**config.mk**
```make
export PLATFORM = ihp-sg13g2
export DESIGN_NAME = d16_branch
export DESIGN_NICKNAME = d
export VERILOG_FILES = /design/src/rtl/d16_branch_pkg.sv /design/src/rtl/d16_ras.sv /design/src/rtl/d16_branch.sv
export SDC_FILE = /design/constraint.sdc
export NUM_CORES = 1
export LEC_CHECK = 0
export ABC_AREA = 1
export ABC_CLOCK_PERIOD_IN_PS = 3300
export BUFFER_PORTS_ARGS = -buffer_cell sg13g2_buf_2
export CAP_MARGIN = 10
export CORE_MARGIN = 25
export CORE_UTILIZATION = 50
export CTS_CLUSTER_DIAMETER = 80
export CTS_CLUSTER_SIZE = 7
export DETAILED_ROUTE_END_ITERATION = 12
export GPL_TIMING_DRIVEN = 0
export MAX_ROUTING_LAYER = Metal4
export PLACE_DENSITY = 0.75
export SYNTH_ARGS = -nofsm -noshare
export SYNTH_HDL_FRONTEND = slang
export SYNTH_SLANG_ARGS = --single-unit
```
**constraint.sdc**
```tcl
create_clock -name sys_clk -period 3.3 [get_ports sys_clk]
set_input_delay 0.165 -clock sys_clk [delete_from_list [all_inputs] [get_ports sys_clk]]
set_output_delay 0.165 -clock sys_clk [all_outputs]
set_load 0.01 [all_outputs]
```
**src/rtl/d16_branch_pkg.sv**
```systemverilog
// d16_branch_pkg: shared definitions for the d16 branch/redirect unit.
//   - D16_OP_* : decoded opcode values for the jump family (JMP/JMZ/JMR are
//                the existing encodings; JNZ/JMN/CALL/RET are new).
//   - ras_cmd_e: per-cycle command issued to the return-address stack.
package d16_branch_pkg;

  localparam logic [7:0] D16_OP_JMP  = 8'h40;
  localparam logic [7:0] D16_OP_JMZ  = 8'h41;
  localparam logic [7:0] D16_OP_JMR  = 8'h42;
  localparam logic [7:0] D16_OP_JNZ  = 8'h43;
  localparam logic [7:0] D16_OP_JMN  = 8'h44;
  localparam logic [7:0] D16_OP_CALL = 8'h45;
  localparam logic [7:0] D16_OP_RET  = 8'h46;

  typedef enum logic [1:0] {
    RAS_NOP  = 2'd0,
    RAS_PUSH = 2'd1,
    RAS_POP  = 2'd2
  } ras_cmd_e;

endpackage

```
**src/rtl/d16_ras.sv**
```systemverilog
// d16_ras: circular return-address stack.
//   clk_i, srst_i   : clock and synchronous active-high reset
//   cmd_i           : NOP / PUSH / POP for this cycle (already qualified by the caller)
//   data_i          : value to push
//   top_o           : most recently pushed entry (valid when empty_o = 0)
//   empty_o, full_o : occupancy flags (0 entries / DEPTH entries)
//   ovf_o, unf_o    : sticky push-while-full / pop-while-empty, cleared only by reset
// The stack is small and its top must be visible in the same cycle as the RET
// that consumes it, so it is a register array with an asynchronous read.
module d16_ras
  import d16_branch_pkg::*;
#(
  parameter int W     = 16,
  parameter int DEPTH = 8,
  parameter int AW    = $clog2(DEPTH)
) (
  input  logic         clk_i,
  input  logic         srst_i,
  input  ras_cmd_e     cmd_i,
  input  logic [W-1:0] data_i,
  output logic [W-1:0] top_o,
  output logic         empty_o,
  output logic         full_o,
  output logic         ovf_o,
  output logic         unf_o
);

  localparam logic [AW:0] FULL_CNT = (AW+1)'(DEPTH);

  logic [W-1:0]  mem_q [DEPTH];
  logic [AW-1:0] sp_q, sp_d;
  logic [AW:0]   cnt_q, cnt_d;
  logic          ovf_q, ovf_d;
  logic          unf_q, unf_d;
  logic [AW-1:0] top_idx;

  // sp points at the next free slot, so the top lives one below it (mod DEPTH).
  assign top_idx = sp_q - 1'b1;
  assign top_o   = mem_q[top_idx];
  assign empty_o = (cnt_q == '0);
  assign full_o  = (cnt_q == FULL_CNT);
  assign ovf_o   = ovf_q;
  assign unf_o   = unf_q;

  always_comb begin
    sp_d  = sp_q;
    cnt_d = cnt_q;
    ovf_d = ovf_q;
    unf_d = unf_q;
    unique case (cmd_i)
      RAS_PUSH: begin
        // A push while full overwrites the oldest slot: sp still advances but
        // the count saturates.
        sp_d = sp_q + 1'b1;
        if (full_o) ovf_d = 1'b1;
        else        cnt_d = cnt_q + 1'b1;
      end
      RAS_POP: begin
        if (empty_o) begin
          unf_d = 1'b1;
        end else begin
          sp_d  = sp_q - 1'b1;
          cnt_d = cnt_q - 1'b1;
        end
      end
      default: ;
    endcase
  end

  always_ff @(posedge clk_i) begin
    if (srst_i) begin
      sp_q  <= '0;
      cnt_q <= '0;
      ovf_q <= 1'b0;
      unf_q <= 1'b0;
    end else begin
      sp_q  <= sp_d;
      cnt_q <= cnt_d;
      ovf_q <= ovf_d;
      unf_q <= unf_d;
    end
  end

  // Contents are don't-care after reset; only the write is suppressed.
  always_ff @(posedge clk_i) begin
    if (!srst_i && cmd_i == RAS_PUSH) mem_q[sp_q] <= data_i;
  end

endmodule

```
**src/rtl/d16_branch.sv**
```systemverilog
// d16_branch: branch/redirect unit with return-address stack.
//   sys_clk, sys_rst : clock, synchronous active-high reset
//   valid, op, a, b, pc_next : decoded op, immediate target, condition/register
//                              operand, return address
//   load, mem_addr   : registered one-cycle redirect (mem_addr is 0 when idle)
//   li_di_rst        : flush for fetch/decode = sys_rst | load
//   ras_empty/full   : stack occupancy; ras_ovf/ras_unf sticky stack faults
module d16_branch
  import d16_branch_pkg::*;
#(
  parameter int W         = 16,
  parameter int RAS_DEPTH = 8
) (
  input  logic         sys_clk,
  input  logic         sys_rst,
  input  logic         valid,
  input  logic [7:0]   op,
  input  logic [W-1:0] a,
  input  logic [W-1:0] b,
  input  logic [W-1:0] pc_next,
  output logic         li_di_rst,
  output logic [W-1:0] mem_addr,
  output logic         load,
  output logic         ras_empty,
  output logic         ras_full,
  output logic         ras_ovf,
  output logic         ras_unf
);

  localparam int RAS_AW = $clog2(RAS_DEPTH);

  logic         load_q, load_d;
  logic [W-1:0] addr_q, addr_d;
  logic         accept;
  logic         taken;
  logic [W-1:0] target;
  ras_cmd_e     ras_cmd;
  logic [W-1:0] ras_top;

  // The op presented while a redirect is being issued is wrong-path.
  assign accept = valid & ~load_q;

  always_comb begin
    taken   = 1'b0;
    target  = a;
    ras_cmd = RAS_NOP;
    if (accept) begin
      case (op)
        D16_OP_JMP: taken = 1'b1;
        D16_OP_JMZ: taken = (b == '0);
        D16_OP_JNZ: taken = (b != '0);
        D16_OP_JMN: taken = b[W-1];
        D16_OP_JMR: begin
          taken  = 1'b1;
          target = b;
        end
        D16_OP_CALL: begin
          taken   = 1'b1;
          ras_cmd = RAS_PUSH;
        end
        D16_OP_RET: begin
          // Pop is still issued when empty so the stack records the underflow.
          ras_cmd = RAS_POP;
          taken   = ~ras_empty;
          target  = ras_top;
        end
        default: ;
      endcase
    end
    load_d = taken;
    addr_d = taken ? target : '0;
  end

  always_ff @(posedge sys_clk) begin
    if (sys_rst) begin
      load_q <= 1'b0;
      addr_q <= '0;
    end else begin
      load_q <= load_d;
      addr_q <= addr_d;
    end
  end

  assign load      = load_q;
  assign mem_addr  = addr_q;
  assign li_di_rst = sys_rst | load_q;

  d16_ras #(
    .W     (W),
    .DEPTH (RAS_DEPTH),
    .AW    (RAS_AW)
  ) u_ras (
    .clk_i   (sys_clk),
    .srst_i  (sys_rst),
    .cmd_i   (ras_cmd),
    .data_i  (pc_next),
    .top_o   (ras_top),
    .empty_o (ras_empty),
    .full_o  (ras_full),
    .ovf_o   (ras_ovf),
    .unf_o   (ras_unf)
  );

endmodule

```
==> results.md, run 1 <==
* Avg Inst Size Synth at 15.93 um2
* Least-Margin Pin Slew at 0.2870 ns
* Die width at 216.0 um
* Layout cell share with drive strength beyond 1 at 15.52%
* Number of top-level pins at 81
* Critical Path AT at 2.35 ns
* Max-slew headroom at 88.55%
* Final setup margin at 1.199 ns
* CTS Buf Count at 49
* Largest net degree at the start of global routing at 17
* Final instance area at 17760 um2
* Tmin final at 2.101 ns
* Setup Viol. Count Final at 0
* Fmax at 0.4760 GHz
* Leak pwr at 679.1 nW
* CTS tree: done
* ANT cells at 0
* Placed instance count at 1146
* WL Metal4 at 2.459 mm
* CP endpoint kind: flop
* Final total power at 4.746 mW
* Pre-CTS WS at 1.274 ns
* First-pass GRT wire length at 52.06 mm
* Row count at 43
* CP max stage cell: buf_1
* Post-route DRC at 0
* Post-Syn Area at 13780 um2
* RSZ-0062 raised after global routing: false
* Ys Warns at 1
* Core area at 26840 um2
* Fin. Hold Viols at 0
* Post-CTS setup buffer count at 0
* Commonest non-fill, non-tap cell in the layout: nand2_1
* Vias/cell at 5.819
* Most used DFF post-synth: dfrbpq_1
* Grt ovf at 0
* N_taps at 0
* Antenna-violating nets left at 0
* Pwr Density at 267.2 nW/um2
* Status: finished with violations
* Die Area at 46650 um2
* Syn-to-layout area delta at 28.95%
* Worst-Skew Late Latency at 0.37 ns
* Clk buf depth at 3
* Post-synthesis sequential area ratio at 54.77%
* Reg clk slew, reported paths at 0.03 ns
* 1st-iter DRT viols at 374
* Initial Utilization at 51.33%
* Total negative slack at 0 ns
* Layout Utilization at 66.19%
* Leading area contributor after synthesis: dfrbpq_1
* Max-cap violations at 0
* CP Class: reg2reg
* Placed inst area at 15960 um2
* Clock Skews at 0.004887 ns
* Post-synth cell types at 26
* Clock sinks at 154
* WHS at 0.05121 ns
* Final HPWL DP at 26.53 mm
* CTS root buf: buf_8
* CP cell instances: buf_2 > nor2_1 > buf_4 > buf_1 > nand2_1 > nand2_2 > buf_2 > buf_1 > nand3_1 > nand3_1 > o21ai_1 > nand2_1 > a21oi_1
* Slew Limit Fails at 0
* Routed length on Metal2 at 16.88 mm
* Slowest stage delay, CP at 0.26 ns
* Vias in the first global route at 7274
* Post-Route WL at 35.36 mm
* Flops & latches, synth at 154
* Layout net count at 1273
* Routability Congestion at 0.6866
* Commonest non-fill, non-tap cells in the layout: nand2_1 (206), o21ai_1 (171), dfrbpq_1 (154), tiehi (154), buf_2 (100)
* Mean routed wirelength per cell at 29.03 um
* Pre-antenna DRT Iters at 4
* Post-synth top area share at 54.77%
* Fin cells at 1218
* Startpoint Class: flop
* Maximum VDD drop at 3.364 mV
* Die Y at 216.0 um
* Failing checks: fanout limit
* Maximum fanout along the worst path at 8
* DR WL Metal3 at 16.02 mm
* IO buf count at 79
* Fillers at 1324
* DR vias at 7087
* Period utilization at 63.66%
* WP data required at 3.55 ns
* Overall Global Routing Usage at 14.12%
* Max-fanout violation count at 1
* Post-cts resize count at 0
* H-tree Lvls at 5
* Cells after Synth at 865
* Synth area leaders: dfrbpq_1 (55%), o21ai_1 (11%), nand2_1 (11%)
* Antenna violations before repair at 0
* HP Class: in2reg
[worst max-delay path, delay by kind of cell (launching register included)]
family | cells | cell delay [ns]
AO/OA/AOI/OAI | 2 | 0.13
flip-flops | 1 | 0.17
AND/OR/NAND/NOR | 6 | 0.82
buffers and inverters | 5 | 0.87
[layout make-up]
type | instances | area (um2) | share of cell area, %
buffer | 63 | 758.4 | 4.269
clock buffer | 49 | 1504 | 8.467
clock inverter | 6 | 32.66 | 0.1838
inverter | 51 | 283.0 | 1.593
multi-input combinational | 596 | 5184 | 29.18
sequential | 154 | 7544 | 42.47
tie | 154 | 1118 | 6.291
timing repair buffer | 145 | 1341 | 7.548
[logic make-up after synthesis]
kind of cell	count (synthesis)	synth area share, %
XOR/XNOR	5	0.5268
flip-flops	154	54.77
AND/OR/NAND/NOR	344	20.14
AO/OA/AOI/OAI	247	16.96
buffers and inverters	114	7.560
other	1	0.05268
[per-layer routing]
layer / vias to the layer above / part of all wire (%) / GRT usage, %
Metal3: 256 / 45 / 16.29
Metal2: 3267 / 48 / 24.44
Metal1: 3564 / - / -
Metal4: 0 / 7.0 / 1.018
Metal5: - / 0 / -
[worst paths after layout]
check | startpoint | to | slack (ns) | cells after the start
worst max-delay path | u_ras.sp_q[1] | mem_addr[5] | 1.20 | 13
worst min-delay path | sys_rst | u_ras.sp_q[2] | 0.05 | 2
worst max register to register | u_ras.sp_q[1] | mem_addr[5] | 1.20 | 13
worst min register to register | u_ras.mem_q[5][4] | u_ras.mem_q[5][4] | 0.29 | 2
[state kept, by name (all words and copies together), names as in the netlist]
| register | count |
|---|---|
| u_ras.cnt_q | 4 |
| u_ras.mem_q | 128 |
| u_ras.sp_q | 3 |
| u_ras.unf_o | 1 |
| load | 1 |
| mem_addr | 16 |
| u_ras.ovf_o | 1 |
[synthesized netlist by cell type, types with 4 or more instances]
library cell	count
nand2_1	206
o21ai_1	171
dfrbpq_1	154
inv_1	48
nand3_1	42
a21oi_1	34
nor2b_1	34
a22oi_1	31
buf_2	21
buf_1	17
nor2_1	17
buf_4	16
nand2b_1	12
a21o_1	11
buf_8	9
nand4_1	8
nor4_1	7
nand2_2	6
xnor2_1	5
nor3_1	4
[report_power, final]
part | internal, mW | switching, mW | total (mW)
combinational | 0.0407 | 0.0727 | 0.114
clock | 1.44 | 0.652 | 2.09
sequential | 2.54 | 0.00180 | 2.54
[what timing repair did]
item,in CTS,in global routing
hold buffers,16,0
setup endpoints to repair,0,0
hold endpoints to repair,16,0
No activity file was read; power rests on OpenSTA's default activity.
==> inputs of run 2 (changes only) <==
ABC_AREA = 0   (was 1)
ABC_CLOCK_PERIOD_IN_PS = 2200   (was 3300)
clock period = 2.2 ns   (was 3.3 ns; I/O delays follow)
==> run 2 against run 1 <==
The run still ends with fanout limit unresolved. Utilization decreased by 0.99 points. Highest routed layer unchanged. Via count decreased by 19%. Register-to-register slack got worse by 1.1 ns. Largest power group unchanged. Critical endpoint is now mem_addr[11].
==> results.md, run 2 <==
* Die Area at 46490 um2 (-0.34%)
* Cells after Synth at 637 (-26%)
* N_taps at 0 (unchanged)
* Max-cap violations at 0 (unchanged)
* Row count at 43 (unchanged)
* Pwr Density at 405.0 nW/um2 (+52%)
* Antenna violations before repair at 0 (unchanged)
* Antenna-violating nets left at 0 (unchanged)
* Pre-antenna DRT Iters at 5 (+1)
* Total negative slack at 0 ns (unchanged)
* First-pass GRT wire length at 44.40 mm (-15%)
* Synth area leaders: dfrbpq_1 (55%), mux2_1 (20%), o21ai_1 (2.2%)
* Post-Route WL at 30.16 mm (-15%)
* Critical Path AT at 2.34 ns (about the same)
* Post-Syn Area at 13720 um2 (-0.45%)
* WP data required at 2.45 ns (-1.10 ns)
* Leak pwr at 710.0 nW (+4.5%)
* CTS tree: done
* Startpoint Class: flop
* HP Class: in2reg
* Maximum VDD drop at 8.849 mV (+160%)
* Most instantiated cells after synthesis: dfrbpq_1 (154), mux2_1 (152), nor2_1 (34), o21ai_1 (34), buf_1 (33)
* Hold-critical path depth at 5 (+3)
* Core area at 26840 um2 (unchanged)
* Ys Warns at 1 (unchanged)
* Fin cells at 961 (-21%)
* Final instance area at 17500 um2 (-1.5%)
* Fmax at 0.4796 GHz (+0.75%)
* Layout net count at 1016 (-20%)
* Reg clk slew, reported paths at 0.03 ns (about the same)
* Placed inst area at 15640 um2 (-2.0%)
* Failing checks: fanout limit
* Most used DFF post-synth: dfrbpq_1
* Die Y at 215.6 um (-0.17%)
* Post-synthesis sequential area ratio at 55.01% (+0.25 points)
* Setup Viol. Count Final at 0 (unchanged)
* Status: finished with violations
* CTS Buf Count at 49 (unchanged)
* Fin. Hold Viols at 0 (unchanged)
* Overall Global Routing Usage at 12.05% (-2.1 points)
* Worst-Skew Late Latency at 0.37 ns (about the same)
* RSZ-0062 raised after global routing: false
* Die width at 215.6 um (-0.17%)
* Final HPWL DP at 21.87 mm (-18%)
* Grt ovf at 0 (unchanged)
* Max-fanout violation count at 1 (unchanged)
* Max-slew headroom at 79.74% (-8.8 points)
* Layout Utilization at 65.20% (-0.99 points)
* Mean routed wirelength per cell at 31.38 um (+8.1%)
* Routability Congestion at 0.5936 (-14%)
* Number of top-level pins at 81 (unchanged)
* Clock sinks at 154 (unchanged)
* Vias in the first global route at 6068 (-17%)
* Period utilization at 94.78% (+31 points)
* Largest net degree at the start of global routing at 17 (unchanged)
* CTS root buf: buf_8
* Vias/cell at 5.952 (+2.3%)
* Leading area contributor after synthesis: dfrbpq_1
* Tmin final at 2.085 ns (-0.01555 ns)
* CP Class: reg2reg
* Slew Limit Fails at 0 (unchanged)
* 1st-iter DRT viols at 324 (-13%)
* IO buf count at 63 (-20%)
* Commonest non-fill, non-tap cells in the layout: dfrbpq_1 (154), tiehi (154), mux2_1 (152)
* Flops & latches, synth at 154 (unchanged)
* Clk buf depth at 3 (unchanged)
* CP endpoint kind: flop
* Avg Inst Size Synth at 21.53 um2 (+35%)
* Maximum fanout along the worst path at 8 (unchanged)
* Placed instance count at 886 (-23%)
* Clock Skews at 0.006613 ns (+0.001726 ns)
* Post-synth cell types at 35 (+35%)
* R2r worst-path depth at 10 (-3)
* Layout cell share with drive strength beyond 1 at 15.61% (+0.091 points)
* Top-count cell post-synth: dfrbpq_1
* ANT cells at 0 (unchanged)
* Syn-to-layout area delta at 27.60%
* Post-route DRC at 0 (unchanged)
* Max reg flops at 128 (unchanged)
* Least-Margin Pin Slew at 0.5080 ns (+0.2210 ns)
* Biggest register: u_ras.mem_q
* H-tree Lvls at 5 (unchanged)
* Initial Utilization at 51.10% (-0.23 points)
* Post-synth top area share at 55.01% (+0.25 points)
* DR vias at 5720 (-19%)
[run 2: through the flow]
step                      setup slack (ns)  power [mW]  hold slack [ns]
after detailed placement            0.1965       3.964           0.2813
after CTS                           0.1294       7.088        0.0005123
after floorplan                     0.8330       3.914           0.2478
after global placement              0.5495       3.960           0.2720
final                               0.1148       7.087          0.01485
after global routing               0.03082       7.247         0.006529
[run 2: final cells by class]
| type | instances | area [um2] |
|---|---|---|
| buffer | 66 | 698.5 |
| timing repair buffer | 116 | 1138 |
| clock buffer | 49 | 1504 |
| clock inverter | 6 | 32.66 |
| fill | 1247 | 9339 |
| multi-input combinational | 392 | 5334 |
| tie | 154 | 1118 |
| inverter | 24 | 130.6 |
| sequential | 154 | 7544 |
[run 2: final timing paths]
check	slack [ns]	end	start
worst max register to register	0.11	mem_addr[11]	u_ras.sp_q[0]
worst max-delay path	0.11	mem_addr[11]	u_ras.sp_q[0]
worst min-delay path	0.01	mem_addr[6]	b[6]
worst min register to register	0.29	u_ras.unf_o	u_ras.unf_o
[run 2: power breakdown]
part	internal [mW]	switching [mW]	total, mW
Combinational	0.0626	0.0927	0.155
Sequential	3.80	0.00280	3.81
Clock	2.16	0.961	3.12
Total	6.03	1.06	7.09
[run 2: routing by layer]
metal | wire length (um) | track usage [%]
Metal5 | 0 | -
Metal4 | 1351 | 0.4418
Metal3 | 12720 | 13.35
Metal2 | 16090 | 22.00
[run 2: cells by family (layout without fill, tap and decap cells)]
group	after synthesis	after routing	share of synthesized area, %
mux	160	160	22.33
flops	154	154	55.01
simple gates	123	123	8.256
compound gates	102	102	7.561
buf+inv	90	261	6.046
xor+xnor	7	7	0.7409
other cells	1	154	0.05292
[run 2: critical path, cell delays in order, from the launching register on]
cell           delay, ns
dfrbpq_1            0.17
buf_2               0.08
buf_4               0.11
buf_1               0.22
buf_1               0.17
buf_1               0.27
mux4_1              0.21
mux2_1              0.15
a221oi_1            0.14
dlygate4sd3_1       0.41
nor2_1              0.03
[run 2: repair_timing]
| action | CTS | global route |
|---|---|---|
| resized for setup | 0 | 0 |
| hold buffers | 19 | 1 |
| hold endpoints to repair | 13 | 1 |
| setup buffers | 0 | 0 |
==> inputs of run 3 (changes only) <==
HOLD_SLACK_MARGIN = 0.1   (was unset)
==> run 3 against run 2 <==
The run still ends with fanout limit unresolved. Count of clock-buffer cells in the layout stayed put. Setup slack got worse by 0.064 ns. Clock power is essentially flat. First-iteration DRC count increased by 3.7%. Clock skew rose by 0.0016 ns. Sequential share of layout area down 1.3 points. Critical path depth up 1. Via count rose by 5.1%. Highest routed layer unchanged.
==> results.md, run 3 (synthesis results as in run 2) <==
* Worst setup startpoint: load
* Core area at 26840 um2 (unchanged)
* Clock sinks at 154 (unchanged)
* R2r worst-path depth at 11 (+1)
* CTS Buf Count at 49 (unchanged)
* Final setup margin at 0.05113 ns (-0.06363 ns)
* Mean routed wirelength per cell at 31.48 um (+0.31%)
* Pwr Density at 394.9 nW/um2 (-2.5%)
* Buf/Inv on CP at 6 (unchanged)
* Antenna-violating nets left at 0 (unchanged)
* End of the worst register-to-register path: mem_addr[13]
* Post-route DRC at 0 (unchanged)
* Setup Viol. Count Final at 0 (unchanged)
* WHS at 0.09579 ns (+0.08094 ns)
* H-tree Lvls at 5 (unchanged)
* Placed inst area at 15640 um2 (unchanged)
* Reg2reg start: load
* Syn-to-layout area delta at 31.68%
* CTS root buf: buf_8
* Die width at 215.6 um (unchanged)
* Placed instance count at 886 (unchanged)
* Layout Utilization at 67.29% (+2.1 points)
* Reg clk slew, reported paths at 0.03 ns (about the same)
* Number of top-level pins at 81 (unchanged)
* Tmin final at 2.149 ns (+0.06363 ns)
* Commonest non-fill, non-tap cells in the layout: dfrbpq_1 (154), tiehi (154), mux2_1 (152)
* Multi-input combinational cell area at 5352 um2 (+0.34%)
* CP Depth at 11 (+1)
* Period utilization at 97.68% (+2.9 points)
* 1st-iter DRT viols at 336 (+3.7%)
* Routability Congestion at 0.5936 (unchanged)
* Final total power at 7.133 mW (+0.65%)
* WL Metal4 at 2.043 mm (+51%)
* Final instance area at 18060 um2 (+3.2%)
* CP Class: reg2reg
* Overall Global Routing Usage at 12.32% (+0.26 points)
* Post-Route WL at 31.32 mm (+3.9%)
* Maximum VDD drop at 6.176 mV (-30%)
* Vias in the first global route at 6199 (+2.2%)
* Clock Skews at 0.008201 ns (+0.001587 ns)
* Biggest register: u_ras.mem_q
* HP Class: in2reg
* WP data required at 2.45 ns (about the same)
* Worst-Skew Late Latency at 0.37 ns (about the same)
* Failing checks: fanout limit
* Fillers at 1200 (-3.8%)
* Largest net degree at the start of global routing at 17 (unchanged)
* Initial Utilization at 51.10% (unchanged)
* Total negative slack at 0 ns (unchanged)
* Fin. Hold Viols at 0 (unchanged)
* Final HPWL DP at 21.87 mm (unchanged)
* Max reg flops at 128 (unchanged)
* Grt ovf at 0 (unchanged)
* DR WL Metal3 at 12.93 mm (+1.7%)
* Status: finished with violations
* Vias/cell at 6.043 (+1.5%)
* RSZ-0062 raised after global routing: false
* Max-cap violations at 0 (unchanged)
* DR vias at 6013 (+5.1%)
* CP cell instances: nand2b_2 > or4_1 > buf_4 > buf_2 > or3_1 > buf_1 > buf_1 > a21oi_1 > dlygate4sd3_1 > a21oi_1 > dlygate4sd3_1
* Slew Limit Fails at 0 (unchanged)
* First-pass GRT wire length at 45.38 mm (+2.2%)
* Critical Path AT at 2.40 ns (+0.06 ns)
* CP Capture Point: mem_addr[13]
* Antenna violations before repair at 0 (unchanged)
* CP endpoint kind: flop
* Routed length on Metal2 at 16.35 mm (+1.6%)
* CTS tree: done
* Reg area at 7544 um2 (unchanged)
* Max-fanout violation count at 1 (unchanged)
* Leak pwr at 689.5 nW (-2.9%)
* Startpoint Class: flop
* Die Area at 46490 um2 (unchanged)
* Row count at 43 (unchanged)
* Fmax at 0.4654 GHz (-3.0%)
* Pre-CTS WS at 0.1965 ns (unchanged)
* Fin cells at 995 (+3.5%)
* Max-slew headroom at 84.52% (+4.8 points)
* Maximum fanout along the worst path at 8 (unchanged)
* Largest delay share family, worst path: buffers and inverters
* Layout cell share with drive strength beyond 1 at 15.68% (+0.070 points)
* CP max stage cell: dlygate4sd3_1
* Slowest stage delay, CP at 0.41 ns (about the same)
* ANT cells at 0 (unchanged)
* IO buf count at 63 (unchanged)
* Die Y at 215.6 um (unchanged)
* N_taps at 0 (unchanged)
* Clk buf depth at 3 (unchanged)
* Pre-antenna DRT Iters at 4 (-1)
* Layout net count at 1050 (+3.3%)
* R2R setup slack at 0.05 ns (-0.06 ns)
* Least-Margin Pin Slew at 0.3883 ns (-0.1197 ns)
[run 3: cell count changes in the layout (fill, tap and decap cells not counted), sizes merged]
cell,previous run,this run
buf,211,213
dlygate4sd3,20,52
[run 3: cell type report]
type / count / share of cell area [%]
repair buffers: 150 / 9.303
tie cells: 154 / 6.188
inverters: 24 / 0.7233
clock buffers: 49 / 8.328
multi-input cells: 392 / 29.64
plain buffers: 66 / 3.868
clock inverters: 6 / 0.1808
flip-flops and latches: 154 / 41.77
[run 3: worst min-delay path by stage]
stage	startpoint	end	slack [ns]	cells past startpoint
finish	pc_next[13]	u_ras.mem_q[3][13]	0.1	2
global route	pc_next[13]	u_ras.mem_q[3][13]	0.11	2
CTS	pc_next[13]	u_ras.mem_q[4][13]	0.10	2
detailed placement	u_ras.unf_o	u_ras.unf_o	0.28	2
global placement	u_ras.ovf_o	u_ras.ovf_o	0.27	2
floorplan	a[9]	mem_addr[9]	0.25	2
[run 3: repair_timing]
| action | in CTS | in global routing |
|---|---|---|
| endpoints found under the setup margin | 0 | 5 |
| hold buffers | 52 | 0 |
| setup buffers | 0 | 2 |
| hold endpoints to repair | 139 | 0 |
| gates resized for setup | 0 | 6 |
[run 3: where the power goes]
part / internal, mW / switching, mW / total [mW]
Combinational: 0.0914 / 0.0981 / 0.190
Clock: 2.16 / 0.972 / 3.14
Sequential: 3.80 / 0.00279 / 3.81
Total: 6.06 / 1.07 / 7.13
[run 3: routing by layer]
layer | vias to the layer above | global-route usage (%) | share of wire, %
Metal2 | 2762 | 22.63 | 52
Metal1 | 2962 | - | -
Metal3 | 289 | 13.42 | 41
Metal4 | 0 | 0.5955 | 6.5
Metal5 | - | - | 0
